## src/rtl/scan_ctrl_if.sv

```systemverilog
// Bundle of scan enable (and optional blink request) inputs plus digit-drive outputs of scan_ctrl.
// blink_mask is present only when SCAN_CTRL_BLINK_EN is defined.
interface scan_ctrl_if;
   logic       en;
`ifdef SCAN_CTRL_BLINK_EN
   logic [7:0] blink_mask;
`endif
   logic [2:0] sel;
   logic [7:0] dig_n;
   logic       frame_tick;

`ifdef SCAN_CTRL_BLINK_EN
   modport master (output en, output blink_mask, input sel, input dig_n, input frame_tick);
   modport slave  (input en, input blink_mask, output sel, output dig_n, output frame_tick);
`else
   modport master (output en, input sel, input dig_n, input frame_tick);
   modport slave  (input en, output sel, output dig_n, output frame_tick);
`endif
endinterface

```

## src/rtl/scan_ctrl.sv

```systemverilog
// Time-multiplexed 8-digit 7-segment scan controller with per-slot blanking and a frame pulse.
// Optional digit blink is built when SCAN_CTRL_BLINK_EN is defined.
module scan_ctrl #(
   parameter int DIV_CNT      = 50000,
   parameter int BLANK_CYC    = 500,
   parameter int NUM_DIG      = 8,
   parameter int BLINK_FRAMES = 64
) (
   input logic        clk,
   input logic        rst,
   scan_ctrl_if.slave bus
);

   localparam int DW = (DIV_CNT > 1) ? $clog2(DIV_CNT) : 1;
   localparam int BW = (BLANK_CYC > 0) ? $clog2(BLANK_CYC + 1) : 1;
   localparam logic [DW-1:0] DIV_LAST   = DW'(DIV_CNT - 1);
   localparam logic [BW-1:0] BLANK_INIT = BW'(BLANK_CYC);
   localparam logic [2:0]    SEL_LAST   = 3'(NUM_DIG - 1);

   if (DIV_CNT < 2 || BLANK_CYC < 0 || BLANK_CYC > DIV_CNT - 2 ||
       NUM_DIG < 1 || NUM_DIG > 8 || BLINK_FRAMES < 1) begin : g_param_check
      $error("scan_ctrl: illegal parameter set");
   end

   logic [DW-1:0] div_q, div_d;
   logic [2:0]    sel_q, sel_d;
   logic [BW-1:0] blank_q, blank_d;
   logic [7:0]    dig_q, dig_d;
   logic          ft_q, ft_d;
   logic [7:0]    lit;
   logic          frame_wrap;

`ifdef SCAN_CTRL_BLINK_EN
   localparam int FW = (BLINK_FRAMES > 1) ? $clog2(BLINK_FRAMES) : 1;
   localparam logic [FW-1:0] FRM_LAST = FW'(BLINK_FRAMES - 1);

   logic [FW-1:0] frm_q, frm_d;
   logic          phase_q, phase_d;
`endif

   // Lit pattern for the current digit; blink forces it dark during the off phase.
   always_comb begin
      lit = ~(8'b1 << sel_q);
`ifdef SCAN_CTRL_BLINK_EN
      if (phase_q && bus.blink_mask[sel_q]) lit = 8'hFF;
`endif
   end

   always_comb begin
      div_d      = div_q;
      sel_d      = sel_q;
      blank_d    = blank_q;
      dig_d      = 8'hFF;
      ft_d       = 1'b0;
      frame_wrap = 1'b0;
      if (!bus.en) begin
         // Frozen scan: rearm the blank so resuming starts with a full guard.
         blank_d = BLANK_INIT;
      end else if (div_q == DIV_LAST) begin
         div_d      = '0;
         sel_d      = (sel_q == SEL_LAST) ? 3'd0 : sel_q + 3'd1;
         blank_d    = BLANK_INIT;
         frame_wrap = (sel_q == SEL_LAST);
         ft_d       = frame_wrap;
      end else begin
         div_d = div_q + 1'b1;
         if (blank_q != '0) blank_d = blank_q - 1'b1;
         else               dig_d   = lit;
      end
   end

`ifdef SCAN_CTRL_BLINK_EN
   always_comb begin
      frm_d   = frm_q;
      phase_d = phase_q;
      if (frame_wrap) begin
         if (frm_q == FRM_LAST) begin
            frm_d   = '0;
            phase_d = ~phase_q;
         end else begin
            frm_d = frm_q + 1'b1;
         end
      end
   end
`endif

   always_ff @(posedge clk) begin
      if (rst) begin
         div_q   <= '0;
         sel_q   <= 3'd0;
         blank_q <= BLANK_INIT;
         dig_q   <= 8'hFF;
         ft_q    <= 1'b0;
`ifdef SCAN_CTRL_BLINK_EN
         frm_q   <= '0;
         phase_q <= 1'b0;
`endif
      end else begin
         div_q   <= div_d;
         sel_q   <= sel_d;
         blank_q <= blank_d;
         dig_q   <= dig_d;
         ft_q    <= ft_d;
`ifdef SCAN_CTRL_BLINK_EN
         frm_q   <= frm_d;
         phase_q <= phase_d;
`endif
      end
   end

   assign bus.sel        = sel_q;
   assign bus.dig_n      = dig_q;
   assign bus.frame_tick = ft_q;

endmodule
```

## src/flat_wrapper.sv

```systemverilog
// flat-port wrapper written by rule: the top's interface ports become plain ports
module scan_ctrl_flat 
#(
   parameter int DIV_CNT      = 50000,
   parameter int BLANK_CYC    = 500,
   parameter int NUM_DIG      = 8,
   parameter int BLINK_FRAMES = 64
)
  (clk, rst, bus_en, bus_sel, bus_dig_n, bus_frame_tick);
  scan_ctrl_if bus_i ();
  input logic clk;
  input logic rst;
  input wire logic [$bits(bus_i.en)-1:0] bus_en;
  output wire logic [$bits(bus_i.sel)-1:0] bus_sel;
  output wire logic [$bits(bus_i.dig_n)-1:0] bus_dig_n;
  output wire logic [$bits(bus_i.frame_tick)-1:0] bus_frame_tick;
  assign bus_i.en = bus_en;
  assign bus_sel = bus_i.sel;
  assign bus_dig_n = bus_i.dig_n;
  assign bus_frame_tick = bus_i.frame_tick;
  scan_ctrl #(.DIV_CNT(DIV_CNT), .BLANK_CYC(BLANK_CYC), .NUM_DIG(NUM_DIG), .BLINK_FRAMES(BLINK_FRAMES)) u_core (.clk(clk), .rst(rst), .bus(bus_i));
endmodule
```

## config.mk

```make
export PLATFORM = asap7
export DESIGN_NAME = scan_ctrl_flat
export DESIGN_NICKNAME = d
export VERILOG_FILES = /design/src/rtl/scan_ctrl_if.sv /design/src/rtl/scan_ctrl.sv /design/src/flat_wrapper.sv
export SDC_FILE = /design/constraint.sdc
export NUM_CORES = 1
export LEC_CHECK = 0
export BUFFER_PORTS_ARGS = -buffer_cell BUFx2_ASAP7_75t_R
export CAP_MARGIN = 15
export CORE_UTILIZATION = 51
export CORNER = TC
export DETAILED_ROUTE_END_ITERATION = 10
export PLACE_DENSITY_LB_ADDON = 0.12
export SETUP_SLACK_MARGIN = 10.0
export SLEW_MARGIN = 20
export SYNTH_ARGS = -nofsm -noshare
export SYNTH_HDL_FRONTEND = slang
export SYNTH_SLANG_ARGS = --single-unit
```

## constraint.sdc

```tcl
# times in ps, capacitances in fF
create_clock -name clk -period 435 [get_ports clk]
set_input_delay 21.75 -clock clk [delete_from_list [all_inputs] [get_ports clk]]
set_output_delay 21.75 -clock clk [all_outputs]
set_load 10 [all_outputs]
```

=== Yosys cells after proc, flatten, opt, wreduce, memory -nomap -nowiden ===
Index checks and enable logic that the tools add are counted.

* Register bits after elaboration: 37
* Input port bits: 3
* Output and inout port bits: 12
* Word-level logic and storage cells: 21

* Add/subtract/negate cells: 3
* Equal/unequal tests: 2
* Shifts and indexed selects: 1
* Mux-type cells: 2
* Bitwise logic cells: 3
* Reduce and logical (&&, ||, !) cells: 5

{| class="wikitable"
|+ Operators by type and width
! operator !! count
|-
| 16-bit by 1-bit adder with 16-bit output, second input constant || 1
|-
| 16-bit equality test, second input constant || 1
|-
| 16-bit two-way mux || 1
|-
| 9-bit nonzero test || 1
|-
| 9-bit by 1-bit subtractor with 9-bit output, second input constant || 1
|-
| 8-bit NOT || 1
|-
| 1-bit by 3-bit left shift with 8-bit output, first input constant || 1
|-
| 3-bit OR reduction || 2
|-
| 4-bit OR reduction || 1
|-
| 3-bit by 1-bit adder with 3-bit output, second input constant || 1
|-
| 3-bit equality test, second input constant || 1
|-
| 3-bit two-way mux || 1
|-
| 1-bit NOT || 2
|-
| 2-bit AND reduction || 1
|}

=== Depth between registers and ports, before layout ===
Gate-level depths: netlist of the first run.

* Depth in word-level cells: 3
* Mapped depth: 6
* Gate-level depth less buffers: 4

=== Least setup slack after synthesis of the first run ===
Ideal clock, no wire load.

* Path type: register to register
* Start: reg u_core.sel_q[0] (netlist: u_core.bus.sel[0])
* End: reg u_core.sel_q[1] (netlist: u_core.bus.sel[1])
* Setup time: 19.9 ps
* Arrival: 236.4 ps
* Required time: 415.1 ps
* Path slack: 178.7 ps
* Stages on the path, launching flop included: 6
* Buffers on the path: 1
* Clock period less this slack: 256.3 ps
* Cells stage by stage: DFFHQNx1 -> BUFx2 -> INVx1 -> AND5x1 -> AND4x1 -> AO21x1

* Cells in the longest elaborated chain, start to end: 2
* Elaborated cells on any way between the ends: 3
* Those cells by class: 1 x add/sub; 1 x eq/ne; 1 x mux

{| class="wikitable"
|+ RTL lines
! what !! RTL line !! RTL
|-
| from (decl) || scan_ctrl.sv:26 || <nowiki>logic [2:0] sel_q, sel_d;</nowiki>
|-
| from (signal assigned) || scan_ctrl.sv:100 || <nowiki>sel_q <= sel_d;</nowiki>
|-
| 3-bit by 1-bit adder with 3-bit output / 3-bit equality test (equally long branches) || scan_ctrl.sv:61 || <nowiki>sel_d = (sel_q == SEL_LAST) ? 3'd0 : sel_q + 3'd1;</nowiki>
|-
| 3-bit two-way mux * || scan_ctrl.sv:61 ||
|}

Mark *: on every way between the ends. The rest lies on a longest branch, timed or not.
A chain may end at the register's enable or synchronous reset.

=== Worst setup path in the final report of the first run ===
* Start: reg u_core.div_q[1]
* End: reg u_core.div_q[7]

* Cells in the longest elaborated chain, start to end: 2
* Elaborated cells on any way between the ends: 3
* Those cells by class: 1 x add/sub; 1 x eq/ne; 1 x mux

{| class="wikitable"
|+ RTL lines
! what !! RTL line !! RTL
|-
| from (decl) || scan_ctrl.sv:25 || <nowiki>logic [DW-1:0] div_q, div_d;</nowiki>
|-
| from (signal assigned) || scan_ctrl.sv:99 || <nowiki>div_q <= div_d;</nowiki>
|-
| 16-bit by 1-bit adder with 16-bit output / 16-bit equality test (equally long branches) || scan_ctrl.sv:66, scan_ctrl.sv:59 ||
|-
| 16-bit two-way mux * || scan_ctrl.sv:59 || <nowiki>end else if (div_q == DIV_LAST) begin</nowiki>
|}

Marked as above.

==> impl_metrics.json, run 1 <==
{
  "crit_path_end_kind": "flip-flop",
  "ys_types": 24,
  "dr_wl_m3_um": 192,
  "relSlewSlack_pct": 67.8,
  "cts_tree": "built",
  "p_switching_uw": 39.2,
  "placementRows": 25,
  "p_per_area_nw_per_um2": 6470,
  "fmax_ghz": 3.63,
  "syn-cell-area_sq_um": 24.9,
  "m2_length_um": 142,
  "r2r_setup_slack_ps": 160,
  "hp-class": "in2reg",
  "synth-seq-cells": 37,
  "io_pins": 15,
  "comb_power_share_pct": 4.4,
  "clockRootBuffer": "BUFx2",
  "fin_area_sq_um": 27.4,
  "dpl.cell_count": 244,
  "timing.rr.start": "u_core.div_q[1]$_SDFFE_PP0P_",
  "yosysWarnings": 1,
  "grt_max_degree": 16,
  "synthCells": 190,
  "core_sq_um": 46.7,
  "ys_seq_area_share_pct": 43.3,
  "synth_nets": 193,
  "status": "completed",
  "fin_cells": 253,
  "routed-via-count": 1623,
  "synth_top_flop_cell": "DFFHQNx1",
  "synthTopCellsByCount": "37 x DFFHQNx1, 20 x INVx1, 18 x AND3x1",
  "finalMaxSlewViolations": 0,
  "yosysTopAreaCell": "DFFHQNx1",
  "final.setup.tns_ps": 0,
  "reg2reg_depth": 4,
  "ant_nets": 0,
  "worstPathArrival_ps": 315,
  "syn2layout_area_growth_pct": 9.71,
  "ctsResizeCount": 0,
  "yosys.area.top_type_share_pct": 43.3,
  "post-route-util_pct": 58.6,
  "drc": 0,
  "seqPwrFrac_pct": 58.5,
  "numCtsBuffers": 5,
  "drive_gt1_share_pct": 21.7,
  "crit_type": "reg2reg",
  "rr_endpoint": "u_core.div_q[7]$_SDFFE_PP0P_",
  "fp.dieArea_sq_um": 80.8,
  "vdd_drop_max_uv": 1370,
  "wl_m4_um": 26,
  "clock_latency_ps": 53,
  "worst_slew_pin_slew_ps": 103,
  "drv_cap": 0,
  "die_w_um": 8.99,
  "finalSetupViolCount": 0,
  "post-cts-setup-buffer-count": 0,
  "p_clk_share_pct": 37.1,
  "hpwl_um": 285,
  "nets": 205,
  "p_int_uw": 138,
  "fin_crit_ps": 275,
  "portBuffers": 14,
  "drt-wirelength-per-cell_um": 1.47,
  "drtIter0Drc": 15,
  "fin_crit_sh_pct": 63.3,
  "synthTopCellsByArea": "DFFHQNx1 43%, AND3x1 6.3%, OR3x1 4.2%, AO21x1 3.9%, OAI21x1 3.7%",
  "syn_area_per_cell_sq_um": 0.131,
  "cts_buffer_depth": 2,
  "p_leak_uw": 0.0233,
  "gp_congestion": 0.501,
  "switching_share_pct": 22.2,
  "overflow": 0,
  "cp-endpoint": "u_core.div_q[7]$_SDFFE_PP0P_",
  "crit_path_start_kind": "flip-flop",
  "postPlaceCellArea_sq_um": 26.4,
  "start_util_pct": 53.4,
  "ys_async_sr_fraction_pct": 0,
  "path_max_fanout": 8,
  "grt_pass1_vias": 1544,
  "yosysMostFrequentCell": "DFFHQNx1",
  "grt_setup_unrepaired": "false",
  "cts_sinks": 37,
  "grt_pass1_wl_um": 644,
  "required_ps": 475,
  "clkTransAtPathRegs_ps": 35,
  "skew_ps": 4.96,
  "crit_start": "u_core.div_q[1]$_SDFFE_PP0P_",
  "grt_usage_pct": 6.20,
  "dieHeight_um": 8.99,
  "vias_per_cell": 6.42,
  "wirelength_um": 371,
  "num_antenna_cells": 0,
  "firstDrtPassIters": 2,
  "fillerInstances": 245,
  "cts-htree-levels": 2,
  "finalHoldViolCount": 0
}
==> metrics by stage <==
stage,total power [uW],setup slack [ps],hold slack [ps]
2_1_floorplan,115,179,34.0
3_3_place_gp,116,167,57.6
3_5_place_dp,116,163,57.5
4_1_cts,177,159,8.78
5_1_grt,181,149,9.50
6_report,177,160,9.75
==> power groups by stage <==
stage / combinational (uW) / clock, uW / sequential, uW
after floorplan: 8.72 / 0 / 107
after global placement: 7.63 / 0 / 108
after detailed placement: 7.67 / 0 / 108
after CTS: 7.88 / 66.1 / 104
after global routing: 8.32 / 68.8 / 104
final: 7.86 / 65.7 / 104
==> what timing repair did <==
item	in CTS	in global routing
hold buffers	1	0
setup endpoints to repair	0	0
endpoints found under the hold margin	2	0
==> critical path: stages (launching register included) <==
cell and delay [ps]:
DFFHQNx1 81, OR4x1 51, OR4x1 66, XOR2x2 45, AND2x2 19
==> state kept, by name, summed over array words and instances, names as in the netlist <==
signal                 count
u_core.div_q              16
u_core.bus.sel             3
u_core.bus.dig_n           8
u_core.blank_q             9
u_core.bus.frame_tick      1
==> cells in the final DEF (no fill, tap or decap), types with 6 or more instances in the layout <==
cell type and count:
INVx1 20, NAND2x1 10, OR4x1 7, DFFHQNx1 37
AND3x1 18, AND4x1 6, AND2x2 7, OAI21x1 8
OR3x1 12, AO21x1 11, BUFx2 21, OR5x1 8
NOR2x1 10
==> layer usage <==
layer	share of wire [%]	GRT usage [%]	up-vias
M1	-	-	685
M2	38	12.1	873
M3	52	13.1	54
M4	7.0	2.57	11
M5	2.4	2.20	0
M6	0	0	0
M7	0	0	-
==> kinds of logic (layout without fill, tap and decap cells) <==
family          after synthesis  count (layout)  share of synthesized area, %
simple gates                 92              92                          35.0
xor+xnor                      6               6                          3.92
flops                        37              37                          43.3
buf+inv                      30              43                          7.43
compound gates               25              25                          10.4
==> how the worst min path moves through the flow <==
stage           start                          endpoint  cells after the start
6_report       bus_en    u_core.blank_q[8]$_SDFFE_PP1P_                      4
5_1_grt           rst  u_core.bus.frame_tick$_SDFF_PP0_                      4
3_5_place_dp      rst  u_core.bus.frame_tick$_SDFF_PP0_                      3
3_3_place_gp      rst  u_core.bus.frame_tick$_SDFF_PP0_                      3
2_1_floorplan     rst  u_core.bus.frame_tick$_SDFF_PP0_                      2
4_1_cts        bus_en    u_core.blank_q[8]$_SDFFE_PP1P_                      4
==> cell type report <==
class / count / area [sq um] / share of cell area [%]
Multi-Input combinational cell: 123 / 12.3 / 44.9
Sequential cell: 37 / 10.8 / 39.4
Clock buffer: 8 / 0.846 / 3.09
Inverter: 20 / 0.875 / 3.20
Timing Repair Buffer: 15 / 1.09 / 4.00
Tap cell: 50 / 1.46 / 5.33
No activity file was read; power rests on OpenSTA's default activity.
==> run 2, diff against run 1 <==
Settings changed: ABC_AREA set to 1.
Clock period 435 ps to 280 ps, I/O delays scaled along.
==> run 2 against run 1 <==
  * Setup slack lost 130 ps
  * Global-route usage fell by 0.16 points
  * Cell count increased by 16%
  * Non-clock buffer count up 4
  * Utilization is 0.58 points higher
  * Clock skew up 0.40 ps
  * Critical endpoint is now u_core.blank_q[7]$_SDFFE_PP1P_
  * Sequential share of layout area is 5.7 points lower
  * Largest cell class unchanged
  * Maximum frequency rose by 9.0%
==> impl_metrics.json, run 2 <==
{
  "cts-htree-levels": 2,
  "finalMaxSlewViolations": 0,
  "seqPwrFrac_pct": 57.5,
  "wirelength_um": 398,
  "comb_power_share_pct": 5.3,
  "fillerInstances": 267,
  "fmax_ghz": 3.96,
  "start_util_pct": 52.7,
  "finalSetupViolCount": 0,
  "skew_ps": 5.36,
  "crit_family": "simple AND/OR/NAND/NOR gates",
  "dieHeight_um": 9.47,
  "fp.dieArea_sq_um": 89.6,
  "numCtsBuffers": 5,
  "clkTransAtPathRegs_ps": 36,
  "syn2layout_area_growth_pct": 12.3,
  "grt_max_degree": 12,
  "placementRows": 27,
  "path_max_fanout": 8,
  "synthAdderAreaFrac_pct": 0,
  "synth_comb_area_leader": "simple AND/OR/NAND/NOR gates",
  "portBuffers": 14,
  "synthTopCellsByArea": "DFFHQNx1 38%, NAND3x1 9.6%, NOR2x1 7.4%, NAND2x1 6.5%, INVx1 4.6%",
  "routed-via-count": 1691,
  "largest_reg_flops": 16,
  "required_ps": 324,
  "synth_nets": 218,
  "drive_gt1_share_pct": 27.2,
  "regArea_sq_um": 10.8,
  "nets": 241,
  "crit_type": "reg2reg",
  "clockRootBuffer": "BUFx2",
  "synth_compound_area_share_pct": 12.2,
  "top_register": "u_core.div_q",
  "status": "completed",
  "worst_slew_pin_slew_ps": 78.1,
  "grt_usage_pct": 6.03,
  "grt_pass1_vias": 1654,
  "p_clk_share_pct": 37.2,
  "finalHoldViolCount": 0,
  "hpwl_um": 315,
  "ys_types": 27,
  "crit_chain": "NAND3x1, NOR3x1, NAND2x1, NOR2x2, AO21x1, NAND2x1",
  "multiInputGateArea_sq_um": 15.5,
  "worstPathArrival_ps": 296,
  "drc": 0,
  "drt-wirelength-per-cell_um": 1.36,
  "post-route-util_pct": 59.2,
  "layout_commonest_cell": "DFFHQNx1",
  "synthCells": 215,
  "die_w_um": 9.47,
  "io_pins": 15,
  "vias_per_cell": 5.77,
  "synthTopCellsByCount": "37 x DFFHQNx1, 30 x INVx1, 24 x NOR2x1",
  "core_sq_um": 53.9,
  "yosysWarnings": 1,
  "final.setup.tns_ps": 0,
  "gp_congestion": 0.527,
  "layout_common_cells": "37 x DFFHQNx1, 30 x INVx1, 24 x NOR2x1",
  "worst_path_max_delay_cell": "DFFHQNx1",
  "fin_crit_sh_pct": 90.2,
  "yosysMostFrequentCell": "DFFHQNx1",
  "cp_common_cell": "NAND2x1",
  "cts_sinks": 37,
  "p_per_area_nw_per_um2": 8680,
  "synth-simple-area-share_pct": 38.6,
  "syn-cell-area_sq_um": 28.4,
  "crit_path_end_kind": "flip-flop",
  "crit_path_start_kind": "flip-flop",
  "p_switching_uw": 62.8,
  "r2r_setup_slack_ps": 27,
  "hold_ws_ps": 1.90,
  "hp-class": "in2reg",
  "drv_cap": 0,
  "synth_xor_area_share_pct": 3.95,
  "grt_setup_unrepaired": "false",
  "drtIter0Drc": 14,
  "yosysTopAreaCell": "DFFHQNx1",
  "ant_nets": 0,
  "relSlewSlack_pct": 75.6,
  "firstDrtPassIters": 3,
  "switching_share_pct": 22.7,
  "syn_area_per_cell_sq_um": 0.132,
  "p_int_uw": 214,
  "ys_seq_area_share_pct": 37.9,
  "ys_async_sr_fraction_pct": 0,
  "cts_buffer_depth": 2,
  "clock_latency_ps": 53,
  "vdd_drop_max_uv": 2080,
  "yosys.area.top_type_share_pct": 37.9,
  "grt_pass1_wl_um": 697,
  "synth-seq-cells": 37,
  "p_leak_uw": 0.0268,
  "num_antenna_cells": 0,
  "overflow": 0,
  "cts_tree": "built",
  "critPathBufInv": 0,
  "fin_crit_ps": 253,
  "critical-path-max-stage-delay_ps": 69,
  "synth_top_flop_cell": "DFFHQNx1"
}
## run 2: layer usage
layer	wire length, um	up-vias	GRT usage [%]
M1	-	720	-
M2	156	910	12.0
M3	211	48	13.0
M4	19	13	1.94
M5	12	0	2.22
M6	0	0	0
M7	0	-	0
## run 2: metrics by stage
stage / area, sq um / power, uW / setup slack, ps / cells
finish: 31.9 / 277 / 27.4 / 293
global route: 31.9 / 282 / 16.6 / 293
CTS: 31.9 / 279 / 26.6 / 293
detailed placement: 30.9 / 180 / 26.7 / 283
global placement: 30.9 / 180 / 33.3 / 283
floorplan: 28.4 / 179 / 36.3 / 215
## run 2: logic make-up (layout without fill, tap and decap cells)
family | count (synthesis) | after routing
buffers and inverters | 40 | 64
AO/OA/AOI/OAI | 31 | 31
AND/OR/NAND/NOR | 100 | 100
flip-flops | 37 | 37
XOR/XNOR | 7 | 7
## run 2: area by class of cell
class                      count  area share [%]
clock buffer                   8            2.65
inverter                      37            5.48
multi-input combinational    138            48.7
sequential                    37            33.8
tap                           54            4.93
timing repair buffer          19            4.47
## run 2: worst min-delay path: stages
cell and delay (ps):
BUFx2 13, BUFx2 31, AOI21x1 13
## run 2: worst paths after layout
kind,depth (start not counted),end,from
min reg2reg,2,u_core.div_q[5]$_SDFFE_PP0P_,u_core.div_q[5]$_SDFFE_PP0P_
min,3,u_core.bus.sel[1]$_SDFFE_PP0P_,rst
max reg2reg,6,u_core.blank_q[7]$_SDFFE_PP1P_,u_core.blank_q[2]$_SDFFE_PP1P_
max,6,u_core.blank_q[7]$_SDFFE_PP1P_,u_core.blank_q[2]$_SDFFE_PP1P_
## run 2: timing repair
action                    CTS  global route
hold endpoints to repair    5             0
setup buffers               0             0
hold buffers                2             0
gates resized for setup     0             0
## run 2: power by group through the flow
stage | combinational, uW | sequential [uW] | clock [uW]
floorplan | 13.0 | 166 | 0
global placement | 13.9 | 166 | 0
detailed placement | 14.2 | 166 | 0
CTS | 14.8 | 159 | 105
global route | 15.5 | 159 | 108
finish | 14.7 | 159 | 103
==> run 3, diff against run 2 <==
Settings changed: CELL_PAD_IN_SITES_DETAIL_PLACEMENT set to 0, CELL_PAD_IN_SITES_GLOBAL_PLACEMENT set to 1, CORE_UTILIZATION 51 to 48, CTS_CLUSTER_DIAMETER set to 15, GPL_TIMING_DRIVEN set to 0.
==> run 3 against run 2 <==
  * Die area grew 4.9%
  * Power is 7.7% lower
  * Clock skew is 0.58 ps lower
  * Sequential share of layout area shrank 0.077 points
  * Sequential power about the same
  * Global-route usage shrank 0.41 points
  * Clock power shrank 21%
  * Flip-flop and latch count unchanged
  * Count of clock-buffer cells in the layout shrank 1
  * Utilization shrank 4.0 points
  * Non-clock buffer count rose by 1
  * Setup slack got worse by 0.60 ps
  * Critical path type unchanged
  * Largest cell class unchanged
==> impl_metrics.json, run 3 (same netlist as run 2, synthesis figures left out) <==
{
  "status": "completed",
  "largest_reg_flops": 16,
  "p_clk_share_pct": 31.8,
  "layout_common_cells": "37 x DFFHQNx1, 30 x INVx1, 24 x NOR2x1",
  "cp_common_cell": "NAND2x2",
  "hpwl_um": 306,
  "drtIter0Drc": 13,
  "cts_buffer_depth": 2,
  "switching_share_pct": 24.6,
  "grt_pass1_vias": 1652,
  "grt_usage_pct": 5.62,
  "finalMaxSlewViolations": 0,
  "grt_pass1_wl_um": 698,
  "overflow": 0,
  "cts_sinks": 37,
  "top_register": "u_core.div_q",
  "p_switching_uw": 62.9,
  "clkTransAtPathRegs_ps": 35,
  "worstPathArrival_ps": 291,
  "crit_family": "simple AND/OR/NAND/NOR gates",
  "start_util_pct": 49.0,
  "fin_crit_sh_pct": 90.4,
  "p_per_area_nw_per_um2": 7990,
  "crit_type": "reg2reg",
  "p_int_uw": 193,
  "placementRows": 28,
  "drive_gt1_share_pct": 27.5,
  "numCtsBuffers": 5,
  "nets": 242,
  "cts-htree-levels": 2,
  "relSlewSlack_pct": 73.8,
  "final.setup.tns_ps": 0,
  "critical-path-max-stage-delay_ps": 71,
  "wirelength_um": 389,
  "layout_commonest_cell": "DFFHQNx1",
  "ant_nets": 0,
  "grt_setup_unrepaired": "false",
  "drc": 0,
  "fin_crit_ps": 253,
  "grt_max_degree": 12,
  "vdd_drop_max_uv": 1520,
  "firstDrtPassIters": 2,
  "fmax_ghz": 3.95,
  "r2r_setup_slack_ps": 27,
  "seqPwrFrac_pct": 62.2,
  "hp-class": "in2reg",
  "worst_path_max_delay_cell": "DFFHQNx1",
  "finalHoldViolCount": 0,
  "fin_ws_ps": 26.8,
  "cts_tree": "built",
  "crit_chain": "NOR2x2, NAND2x2, INVx4, NAND2x2, OAI21x1, NOR3x2, BUFx6f, NAND3x1",
  "required_ps": 318,
  "dieHeight_um": 9.70,
  "hold_ws_ps": 12.5,
  "finalSetupViolCount": 0,
  "vias_per_cell": 5.59,
  "comb_power_share_pct": 6.0,
  "p_leak_uw": 0.0268,
  "path_max_fanout": 8,
  "drv_cap": 0,
  "die_w_um": 9.70,
  "fp.dieArea_sq_um": 94.0,
  "core_sq_um": 58.0,
  "skew_ps": 4.78,
  "num_antenna_cells": 0,
  "syn2layout_area_growth_pct": 12.6,
  "crit_path_start_kind": "flip-flop",
  "critPathBufInv": 2,
  "routed-via-count": 1654,
  "dp_worst_setup_slack_ps": 18.4,
  "clockRootBuffer": "BUFx2",
  "portBuffers": 12,
  "ctsResizeCount": 0,
  "worst_slew_pin_slew_ps": 83.8,
  "drt-wirelength-per-cell_um": 1.31,
  "clock_latency_ps": 52,
  "io_pins": 15,
  "crit_path_end_kind": "flip-flop",
  "gp_congestion": 0.499
}
-- run 3: cell count changes in the layout (fill, tap and decap cells not counted), sizes merged --
| cell | before | now |
|---|---|---|
| INV | 37 | 38 |
-- run 3: layout make-up --
cell class,instances,area (sq um)
buffer,3,0.350
multi-input combinational,138,15.5
clock buffer,7,0.554
tap,56,1.63
fill,311,26.0
timing repair buffer,17,1.31
sequential,37,10.8
clock inverter,1,0.0729
inverter,37,1.75
-- run 3: metrics by stage --
step | utilization, % | cell area [sq um] | cells | power, uW
after floorplan | - | 28.4 | 215 | 179
after detailed placement | 53.4 | 30.9 | 283 | 180
after global placement | 53.4 | 30.9 | 283 | 180
after global routing | 55.2 | 32.0 | 296 | 262
final | 55.2 | 32.0 | 296 | 256
after CTS | 55.0 | 31.9 | 295 | 257
-- run 3: power by group through the flow --
stage                     clock (uW)  combinational (uW)  sequential, uW
after floorplan                    0                13.0             166
after global placement             0                14.1             166
after detailed placement           0                14.3             166
after CTS                       82.7                15.4             159
after global routing            86.6                16.2             159
final                           81.4                15.3             159
-- run 3: worst paths after layout --
path | startpoint | to | cells past startpoint
setup / recovery | u_core.div_q[1]$_SDFFE_PP0P_ | u_core.bus.dig_n[7]$_SDFF_PP1_ | 8
hold / removal | rst | u_core.div_q[12]$_SDFFE_PP0P_ | 5
setup reg to reg | u_core.div_q[1]$_SDFFE_PP0P_ | u_core.bus.dig_n[7]$_SDFF_PP1_ | 8
hold reg to reg | u_core.div_q[3]$_SDFFE_PP0P_ | u_core.div_q[3]$_SDFFE_PP0P_ | 2
-- run 3: worst min-delay path, cell delays in order --
cell     delay, ps
BUFx2           13
BUFx2           17
BUFx6f          17
AOI21x1          8
OA21x2          15
-- run 3: repair_timing --
item,CTS,global route
setup endpoints to repair,0,8
hold buffers,4,0
hold endpoints to repair,8,0
setup buffers,0,1
-- run 3: per-layer routing --
layer  routed length (um)  vias to the layer above  track usage (%)
M1                      -                      722                -
M2                    161                      882             12.1
M3                    203                       41             11.7
M4                     15                        9             1.81
M5                      8                        0             1.58
M6                      0                        0                0
M7                      0                        -                0
